[src/rtl/adc_spi_reader.sv]
// adc_spi_reader: CNV / BUSY / SCK sequencer for an LTC2389-class SAR ADC that
// delivers each conversion on a valid/ready stream with sticky status flags.
module adc_spi_reader #(
  parameter int DATA_W       = 24,
  parameter int SAMPLE_DIV   = 2083,
  parameter int SCK_HALF     = 13,
  parameter int CNV_HIGH     = 4,
  parameter int BUSY_TIMEOUT = 200,
  parameter int SIGN_EXT     = 0
) (
  input  logic        clk,
  input  logic        i_reset_n,
  input  logic        i_enable,
  input  logic        i_busy,
  input  logic        i_sdo,
  output logic        o_cnv,
  output logic        o_sck,
  output logic        o_rdl_sdi,
  output logic        o_chain,
  output logic [31:0] o_data,
  output logic        o_valid,
  input  logic        i_ready,
  output logic        o_overrun,
  output logic        o_tick_miss,
  output logic        o_timeout,
  input  logic        i_clr_status
);
  localparam int PW = $clog2(SAMPLE_DIV + 1);
  localparam int FW = $clog2(((BUSY_TIMEOUT > CNV_HIGH) ? BUSY_TIMEOUT : CNV_HIGH) + 1);
  localparam int HW = $clog2(SCK_HALF + 1);
  localparam int BW = $clog2(DATA_W + 1);

  typedef enum logic [2:0] {IDLE, CONV, WAIT, SHIFT, OUT} state_t;
  state_t state, state_next;

  logic              busy_meta, busy_s, busy_seen;
  logic [PW-1:0]     per_cnt;
  logic [FW-1:0]     frm_cnt;
  logic [HW-1:0]     half_cnt;
  logic [BW-1:0]     bit_cnt;
  logic [DATA_W-1:0] shreg;
  logic              tick, half_end, cnv_next, sck_next, capture, load, timeout_evt;

  // Widen the raw conversion result to the 32-bit stream word.
  function automatic logic [31:0] extend(input logic [DATA_W-1:0] raw);
    logic signed [DATA_W-1:0] sraw;
    sraw = raw;
    if (SIGN_EXT != 0) extend = 32'(sraw);
    else               extend = 32'(raw);
  endfunction

  assign o_rdl_sdi = 1'b0;
  assign o_chain   = 1'b0;
  assign tick      = i_enable && (per_cnt == PW'(SAMPLE_DIV - 1));
  assign half_end  = (half_cnt == HW'(SCK_HALF - 1));

  always_comb begin
    state_next  = state;
    cnv_next    = 1'b0;
    sck_next    = 1'b0;
    capture     = 1'b0;
    load        = 1'b0;
    timeout_evt = 1'b0;
    unique case (state)
      IDLE: if (tick) begin
        state_next = CONV;
        cnv_next   = 1'b1;
      end
      CONV: if (frm_cnt == FW'(CNV_HIGH - 1)) state_next = WAIT;
            else cnv_next = 1'b1;
      // BUSY must have been seen high this frame so a slow BUSY rise is not mistaken for completion
      WAIT: if (busy_seen && !busy_s) state_next = SHIFT;
            else if (frm_cnt >= FW'(BUSY_TIMEOUT - 1)) begin
              state_next  = IDLE;
              timeout_evt = 1'b1;
            end
      // SDO is captured on the same edge that raises SCK, so bit 0 of each period is the MSB first
      SHIFT: if (!o_sck) begin
               sck_next = half_end;
               capture  = half_end;
             end else if (!half_end) sck_next = 1'b1;
             else if (bit_cnt == BW'(DATA_W - 1)) state_next = OUT;
      OUT: begin
        state_next = IDLE;
        load       = 1'b1;
      end
      default: state_next = IDLE;
    endcase
  end

  always_ff @(posedge clk) begin
    if (!i_reset_n) begin
      state       <= IDLE;
      busy_meta   <= 1'b0;
      busy_s      <= 1'b0;
      busy_seen   <= 1'b0;
      per_cnt     <= '0;
      frm_cnt     <= '0;
      half_cnt    <= '0;
      bit_cnt     <= '0;
      shreg       <= '0;
      o_cnv       <= 1'b0;
      o_sck       <= 1'b0;
      o_data      <= '0;
      o_valid     <= 1'b0;
      o_overrun   <= 1'b0;
      o_tick_miss <= 1'b0;
      o_timeout   <= 1'b0;
    end else begin
      state     <= state_next;
      busy_meta <= i_busy;
      busy_s    <= busy_meta;
      per_cnt   <= (!i_enable || tick) ? '0 : per_cnt + PW'(1);
      frm_cnt   <= (state == CONV || state == WAIT) ? frm_cnt + FW'(1) : '0;
      busy_seen <= (state == IDLE) ? 1'b0 : (busy_seen || busy_s);
      half_cnt  <= (state == SHIFT && !half_end) ? half_cnt + HW'(1) : '0;
      if (state != SHIFT)        bit_cnt <= '0;
      else if (o_sck && half_end) bit_cnt <= bit_cnt + BW'(1);
      if (capture) shreg <= {shreg[DATA_W-2:0], i_sdo};
      o_cnv <= cnv_next;
      o_sck <= sck_next;
      if (load) begin
        o_data  <= extend(shreg);
        o_valid <= 1'b1;
      end else if (i_ready) begin
        o_valid <= 1'b0;
      end
      // A set event on the same edge as a clear keeps the flag set
      o_overrun   <= (load && o_valid && !i_ready) || (o_overrun && !i_clr_status);
      o_tick_miss <= (tick && state != IDLE) || (o_tick_miss && !i_clr_status);
      o_timeout   <= timeout_evt || (o_timeout && !i_clr_status);
    end
  end
endmodule

[config.mk]
export PLATFORM = asap7
export DESIGN_NAME = adc_spi_reader
export DESIGN_NICKNAME = d
export VERILOG_FILES = /design/src/rtl/adc_spi_reader.sv
export SDC_FILE = /design/constraint.sdc
export NUM_CORES = 1
export LEC_CHECK = 0
export BUFFER_PORTS_ARGS = -buffer_cell BUFx2_ASAP7_75t_R
export CAP_MARGIN = 15
export CORE_MARGIN = 0.75
export CORE_UTILIZATION = 60
export CORNER = TC
export DETAILED_ROUTE_END_ITERATION = 6
export PLACE_DENSITY_LB_ADDON = 0.25
export SYNTH_ARGS = -nofsm -noshare
export SYNTH_HDL_FRONTEND = slang
export SYNTH_SLANG_ARGS = --single-unit
[constraint.sdc]
# times in ps, capacitances in fF
create_clock -name clk -period 410 [get_ports clk]
set_input_delay 41 -clock clk [delete_from_list [all_inputs] [get_ports clk]]
set_output_delay 41 -clock clk [all_outputs]
set_load 1 [all_outputs]
# Word-level counts from Yosys, hierarchy flattened
# Index checks and enable logic that the tools add are counted.
dict set report totals {
  word_cells 89
  reg_bits 89
}
dict set report classes {
  bitwise 1
  n_eq_ne 15
  muxes 21
  magnitude_cmp 1
  addsub 4
  reduce_logical 31
}
# operator count
set op_table {}
lappend op_table {{3-bit two-way mux} 7}
lappend op_table {{12-bit by 1-bit adder with 12-bit output, second input constant} 1}
lappend op_table {{12-bit == test, second input constant} 1}
lappend op_table {{1-bit two-way mux} 12}
lappend op_table {{3-bit one-hot mux with 4 select lines} 1}
lappend op_table {{1-bit logical AND} 10}
lappend op_table {{2-bit != test, second input constant} 5}
lappend op_table {{8-bit by 1-bit adder with 8-bit output, second input constant} 1}
lappend op_table {{8-bit by 2-bit == test with 1-bit output, second input constant} 1}
lappend op_table {{8-bit >= comparator, second input constant} 1}
lappend op_table {{3-bit by 2-bit == test with 1-bit output, second input constant} 2}
lappend op_table {{1-bit logical OR} 6}
lappend op_table {{2-bit AND reduction} 3}
lappend op_table {{6-bit AND reduction} 1}
lappend op_table {{2-bit OR reduction} 3}
lappend op_table {{5-bit by 1-bit adder with 5-bit output, second input constant} 1}
lappend op_table {{5-bit == test, second input constant} 1}
lappend op_table {{1-bit logical NOT} 5}
lappend op_table {{4-bit by 1-bit adder with 4-bit output, second input constant} 1}
lappend op_table {{4-bit == test, second input constant} 1}
lappend op_table {{3-bit by 1-bit == test with 1-bit output, second input constant} 1}
lappend op_table {{3-bit == test, second input constant} 1}
lappend op_table {{3-bit logical NOT} 1}
lappend op_table {{3-bit by 2-bit != test with 1-bit output, second input constant} 1}
lappend op_table {{5 further kinds} 5}

# Depth between registers and ports, before layout
# Gate-level depths: netlist of the first run.
dict set report logic_depth {
  depth_word 5
  ltp_mapped 7
}

# Worst setup path after synthesis of the first run
# Ideal clock, no wire load.
dict set report synth_timing {
  path_kind {flip-flop to flip-flop}
  from {register half_cnt[0]}
  to {register shreg[15]}
  path_stages_with_launch 8
  setup_time_ps 20.1
  path_slack_ps 125.7
  path_buffers 2
  arrival_ps 264.2
  synth_period_minus_slack_ps 284.3
  cell_sequence {DFFHQNx1 BUFx4f NAND2x1 OR3x1 OR5x1 BUFx2 NAND2x1 OA211x2}
}
dict set report synth_via {
  elab_chain_len 3
}
# element line_no
set synth_lines {}
lappend synth_lines {{start, declared} 39} ;# logic [HW-1:0] half_cnt;
lappend synth_lines {{start signal, assigned} 116} ;# half_cnt <= (state == SHIFT && !half_end) ? half_cnt + HW'(1) : '0;
lappend synth_lines {{4-bit == test} 55} ;# assign half_end = (half_cnt == HW'(SCK_HALF - 1));
lappend synth_lines {{1-bit two-way mux} 78} ;# SHIFT: if (!o_sck) begin
lappend synth_lines {{1-bit two-way mux} 64} ;# unique case (state)
lappend synth_lines {{end signal, assigned} 119} ;# if (capture) shreg <= {shreg[DATA_W-2:0], i_sdo};
lappend synth_lines {{end, declared} 41} ;# logic [DATA_W-1:0] shreg;
# Every way passes these cells.
# A chain may end at the register's enable or synchronous reset.

# Worst setup path after layout of the first run
dict set report layout_timing {
  from {register half_cnt[0]}
  to {register shreg[21]}
}
# The elaborated chain is that of the path after synthesis.

==> run metrics, run 1 <==
# IOs=47; most used cell, CP=NAND2x1; Post-Syn Area=54.94 um2; clock slew at reported path FFs=45 ps; final WL=733 um; Period minus WS final=348.0 ps; Finish-stage setup viols=0; Setup CP Type=reg2reg; synth warn=1; Crit Path Max Fanout=48; register area share after synthesis=47.24%; average cell area after synthesis=0.1299 um2; sequential cell fraction of total power=58.8%; Power Density=7200 nW/um2; gr ovfl total=0; Initial Util=60.82%; Net Switching=0.00009917 W; critical path's largest stage delay=89 ps; Top FF cell, synth=DFFHQNx1; diode count=0; max-cap violation count=0; RSZ-0062 raised after global routing=no; Unique masters post-synth=28; GRT Overall Usage=7.638%; Chip Width=11.07 um; largest net degree at the start of global routing=52; Clk pwr share=39.6%; fin cells=531; VDD IR-drop max=2.376 mV; cell with the most instances after synthesis=DFFHQNx1; Reg2Reg Setup Slack=62 ps; Net Sw Frac=22.84%; fin crit share=84.87%; Final Wtd Congestion=0.5181; Iter 0 DRT Violations=108; crit path buf inv count=1; Clk Latency, worst-skew pair=69 ps; Post-CTS Resized=0; Post-DRT Antenna Nets=0; outcome=finished clean; ys async rst share=0%; First-pass DRT Iterations=3; most frequent cells after synthesis=DFFHQNx1, INVx1, NAND2x1; Slowest-stage cell, CP=DFFHQNx1; vias in the first global route=3073; clock skew=7.796 ps; Nets=463; WP data required=463 ps; P&R area growth vs syn=9.767%; die height=11.07 um; CP endpoint kind=flip-flop; CTS max path bufs=2; Worst Hold Class=in2reg; TritonCTS Buffers=9; Cells after Synth=423; CTS tree=done; global-route wire length before repair=1276 um; Pint=0.0003350 W; H-tree depth=3; crit path cell chain=NAND2x1 -> OR3x1 -> OR5x1 -> BUFx3 -> NAND2x1 -> OA211x2; CP arrival=401 ps; M3 wire length=345 um; Lkg Pwr=59.08 nW; fmax=2874 MHz; Synth area leader=DFFHQNx1; post-synth top area share=47.24%; Rows=35; Placed Cells=510; Worst Max-Slew Pin Slew=157.4 ps; Detail Placement HPWL=512.3 um; die area=122.5 um2; Fin Hold WS=3.635 ps; Slew headroom=50.82%; Final Hold Viols=0; Startpoint Class=flip-flop; DRC viols=0; Design Power=0.0004342 W; Area contributors post-synth=DFFHQNx1, OA211x2, NAND2x1, INVx1, AND3x1; core area=90.32 um2; # Post-CTS Setup Buffers=0; clock sinks=89; Combinational Power Share=1.6%; post-synthesis register bit count=89; vias=3356; Slew Limit Fails=0; setup TNS=0 ps; Via density=6.320; Root Buffer=BUFx2; fraction of layout cells with a size suffix above 1=32.32%; M2 Wirelength=309 um; CP delay by family, top=simple AND/OR/NAND/NOR gates; Routed WL per cell=1.380 um; # port buffers=36; M4 WL=48 um
==> stage by stage <==
step | cell area, um2 | util, % | setup slack (ps)
floorplan | 55.33 | - | 125.7
global placement | 57.72 | 63.91 | 83.21
detailed placement | 57.72 | 63.91 | 75.91
CTS | 60.30 | 66.76 | 68.10
global route | 60.30 | 66.76 | 55.32
finish | 60.30 | 66.76 | 62.04
==> logic make-up (layout without fill, tap and decap cells) <==
group / Yosys count / after routing / synth area share [%]
buffers and inverters: 97 / 126 / 9.873
AOI/OAI and AO/OA: 75 / 75 / 15.58
and+or+nand+nor: 154 / 154 / 25.16
DFF: 89 / 89 / 47.24
other: 1 / 10 / 0.07962
xor gates and xnor gates: 7 / 7 / 2.070
==> cell usage in the layout, fill, tap and decap left out <==
master and instances:
XOR2x2 6, AND3x1 31, BUFx3 3, CKINVDCx5p33 1, AOI21x1 4, AND2x2 16, INVx1 66, OAI22x1 1
OR3x1 13, OR2x2 9, AO21x1 4, AO22x1 1, OAI21x1 6, AO32x1 1, NAND2x1 66, DFFHQNx1 89
TIELOx1 10, AND4x1 4, AND5x1 3, INVx3 2, NAND3x1 1, BUFx24 2, OR5x1 2, XNOR2x1 1
NOR2x1 4, BUFx2 50, INVx6 1, INVx5 1, OA21x2 8, OR4x1 5, OA211x2 50
==> what timing repair did <==
action | CTS | global route
hold buffers | 5 | 0
setup endpoints to repair | 0 | 0
endpoints found under the hold margin | 4 | 0
==> path summary, 6_finish.rpt <==
kind | depth (start not counted) | to | start
worst min register to register | 2 | busy_s$_SDFF_PN0_ | busy_meta$_SDFF_PN0_
worst max-delay path | 6 | shreg[21]$_SDFFE_PN0P_ | half_cnt[0]$_SDFF_PN0_
worst max register to register | 6 | shreg[21]$_SDFFE_PN0P_ | half_cnt[0]$_SDFF_PN0_
worst min-delay path | 2 | half_cnt[1]$_SDFF_PN0_ | i_reset_n
==> sequential cells by signal, summed over array words and instances (netlist names) <==
signal	count
frm_cnt	8
o_cnv	1
per_cnt	12
half_cnt	4
o_sck	1
o_tick_miss	1
busy_meta	1
bit_cnt	5
busy_seen	1
shreg	24
o_data	24
busy_s	1
o_valid	1
state	3
o_overrun	1
o_timeout	1
==> power groups by stage <==
stage | clock (W) | combinational, W | sequential (W)
6_report | 0.000172 | 0.00000706 | 0.000255
4_1_cts | 0.000174 | 0.00000701 | 0.000255
2_1_floorplan | 0 | 0.00000692 | 0.000267
5_1_grt | 0.000182 | 0.00000756 | 0.000255
3_5_place_dp | 0 | 0.00000622 | 0.000267
3_3_place_gp | 0 | 0.00000619 | 0.000267
==> worst reg2reg max path: stages, from the launching register on <==
cell and delay (ps):
DFFHQNx1 89, NAND2x1 24, OR3x1 43, OR5x1 50
BUFx3 57, NAND2x1 41, OA211x2 30
==> final cells by class <==
class | instances | area (um2)
repair buffers | 44 | 3.251
tie cells | 10 | 0.4374
clock inverters | 5 | 0.6853
inverters | 66 | 2.887
well taps | 70 | 2.041
fillers | 470 | 30.02
flip-flops and latches | 89 | 25.95
multi-input cells | 236 | 23.52
clock buffers | 11 | 1.531
==> layer usage <==
layer	share of wire [%]	global-route usage (%)
M2	42	18.02
M3	47	14.17
M4	6.5	2.334
M5	4.1	3.110
M6	0	0
M7	0	0
(Power assumes the default switching activity.)
==> run 2: changes to the inputs <==
Settings changed: CORE_UTILIZATION 60 to 53.
Clock period 410 ps to 310 ps, I/O delays scaled along.
==> run metrics, run 2 (synthesized netlist as in run 1, its figures left out) <==
outcome=finished clean; core area=101.4 um2; Final Wtd Congestion=0.5418; Critical Path Stages=6; most used cell, CP=NAND2x1; TritonCTS Buffers=9; Period minus WS final=285.8 ps; GRT busiest layer=M2; # IOs=47; die height=11.68 um; crit path cell chain=NAND2x1 -> OR3x1 -> OR5x1 -> BUFx6f -> NAND2x1 -> OA211x2; fin crit share=92.19%; final core occ=60.71%; Iter 0 DRT Violations=129; Critical R2R Capture=shreg[3]$_SDFFE_PN0P_; CP arrival=341 ps; global-route wire length before repair=1326 um; Startpoint Class=flip-flop; Slew headroom=70.70%; final WL=777 um; Power Density=10220 nW/um2; diode count=0; grt M4 use=2.603%; Reg2Reg Setup Slack=24 ps; WP data required=365 ps; Lkg Pwr=61.82 nW; Rows=37; GR Util M2=15.62%; Slew Limit Fails=0; First-pass DRT Iterations=3; R2R depth=6; clock slew at reported path FFs=44 ps; Via density=6.282; Final Hold Viols=0; largest registers=o_data: 24 flops, shreg: 24 flops, per_cnt: 12 flops; Clk Latency, worst-skew pair=69 ps; Finish-stage setup viols=0; most frequent cells in the layout=DFFHQNx1, INVx1, NAND2x1, BUFx2, OA211x2; vias=3405; # Post-CTS Setup Buffers=0; CTS tree=done; Initial Util=54.17%; fin cells=542; Post-CTS Resized=0; gr ovfl total=0; CP delay by family, top=simple AND/OR/NAND/NOR gates; crit path to=shreg[3]$_SDFFE_PN0P_; P&R area growth vs syn=12.08%; critical path's largest stage delay=65 ps; H-tree depth=3; Placed Cells=519; CTS max path bufs=2; VDD IR-drop max=4.304 mV; largest net degree at the start of global routing=51; RSZ-0062 raised after global routing=no; Crit Path Max Fanout=48; Nets=471; GRT Overall Usage=7.269%; CP endpoint kind=flip-flop; Chip Width=11.68 um; Routed WL per cell=1.434 um; Worst Hold Class=in2reg; crit path buf inv count=1; worst r2r src=half_cnt[1]$_SDFF_PN0_; DRC viols=0; Hold Buf Count CTS=7; crit path launch=half_cnt[1]$_SDFF_PN0_; max-cap violation count=0; # port buffers=36; Setup CP Type=reg2reg; M3 Track Usage GR=14.51%; fmax=3499 MHz; vias in the first global route=3268; Root Buffer=BUFx2; Detail Placement HPWL=536.2 um; die area=136.4 um2; fraction of layout cells with a size suffix above 1=33.33%; clock skew=7.606 ps; setup TNS=0 ps; Post-DRT Antenna Nets=0; Slowest-stage cell, CP=DFFHQNx1; Worst Max-Slew Pin Slew=93.75 ps; clock sinks=89; commonest non-fill, non-tap cell in the layout=DFFHQNx1
## run 2: per-layer routing
metal | part of all wire, % | up-vias | wire length [um]
M1 | - | 1451 | -
M2 | 43 | 1809 | 334
M3 | 48 | 109 | 370
M4 | 5.4 | 36 | 42
M5 | 3.9 | 0 | 30
M6 | 0 | 0 | 0
M7 | 0 | - | 0
## run 2: how the worst min path moves through the flow
stage / start / end / depth (start not counted)
2_1_floorplan: i_busy / busy_meta$_SDFF_PN0_ / 1
4_1_cts: i_sdo / shreg[0]$_SDFFE_PN0P_ / 3
5_1_grt: i_busy / busy_meta$_SDFF_PN0_ / 4
3_3_place_gp: i_busy / busy_meta$_SDFF_PN0_ / 2
3_5_place_dp: i_busy / busy_meta$_SDFF_PN0_ / 2
6_report: i_busy / busy_meta$_SDFF_PN0_ / 4
## run 2: report_power, final
part / internal [W] / switching (W) / total, W
sequential: 0.000337 / 0.000000825 / 0.000338
clock: 0.000160 / 0.000121 / 0.000282
combinational: 0.00000395 / 0.00000604 / 0.0000100
## run 2: per-stage QoR
step                total power [W]  instance area (um2)  hold WS (ps)  setup WS [ps]
floorplan                 0.0003626                55.33         37.05          25.66
CTS                       0.0006319                61.50         2.706          29.81
global route              0.0006434                61.57         1.127          18.31
finish                    0.0006294                61.57         7.736          24.20
global placement          0.0003619                58.39         53.93          39.22
detailed placement        0.0003620                58.39         53.73          33.77
## run 2: area by class of cell
class | count | area (um2)
fill | 518 | 39.85
tie | 10 | 0.4374
tap | 74 | 2.158
sequential | 89 | 25.95
inverter | 66 | 2.887
timing repair buffer | 52 | 4.024
clock buffer | 13 | 2.406
multi-input combinational | 236 | 23.52
clock inverter | 2 | 0.1895
## run 2: worst reg2reg max path, stage by stage (launching register included)
cell and delay [ps]:
DFFHQNx1 65, NAND2x1 17, OR3x1 42, OR5x1 53, BUFx6f 41, NAND2x1 27
OA211x2 29
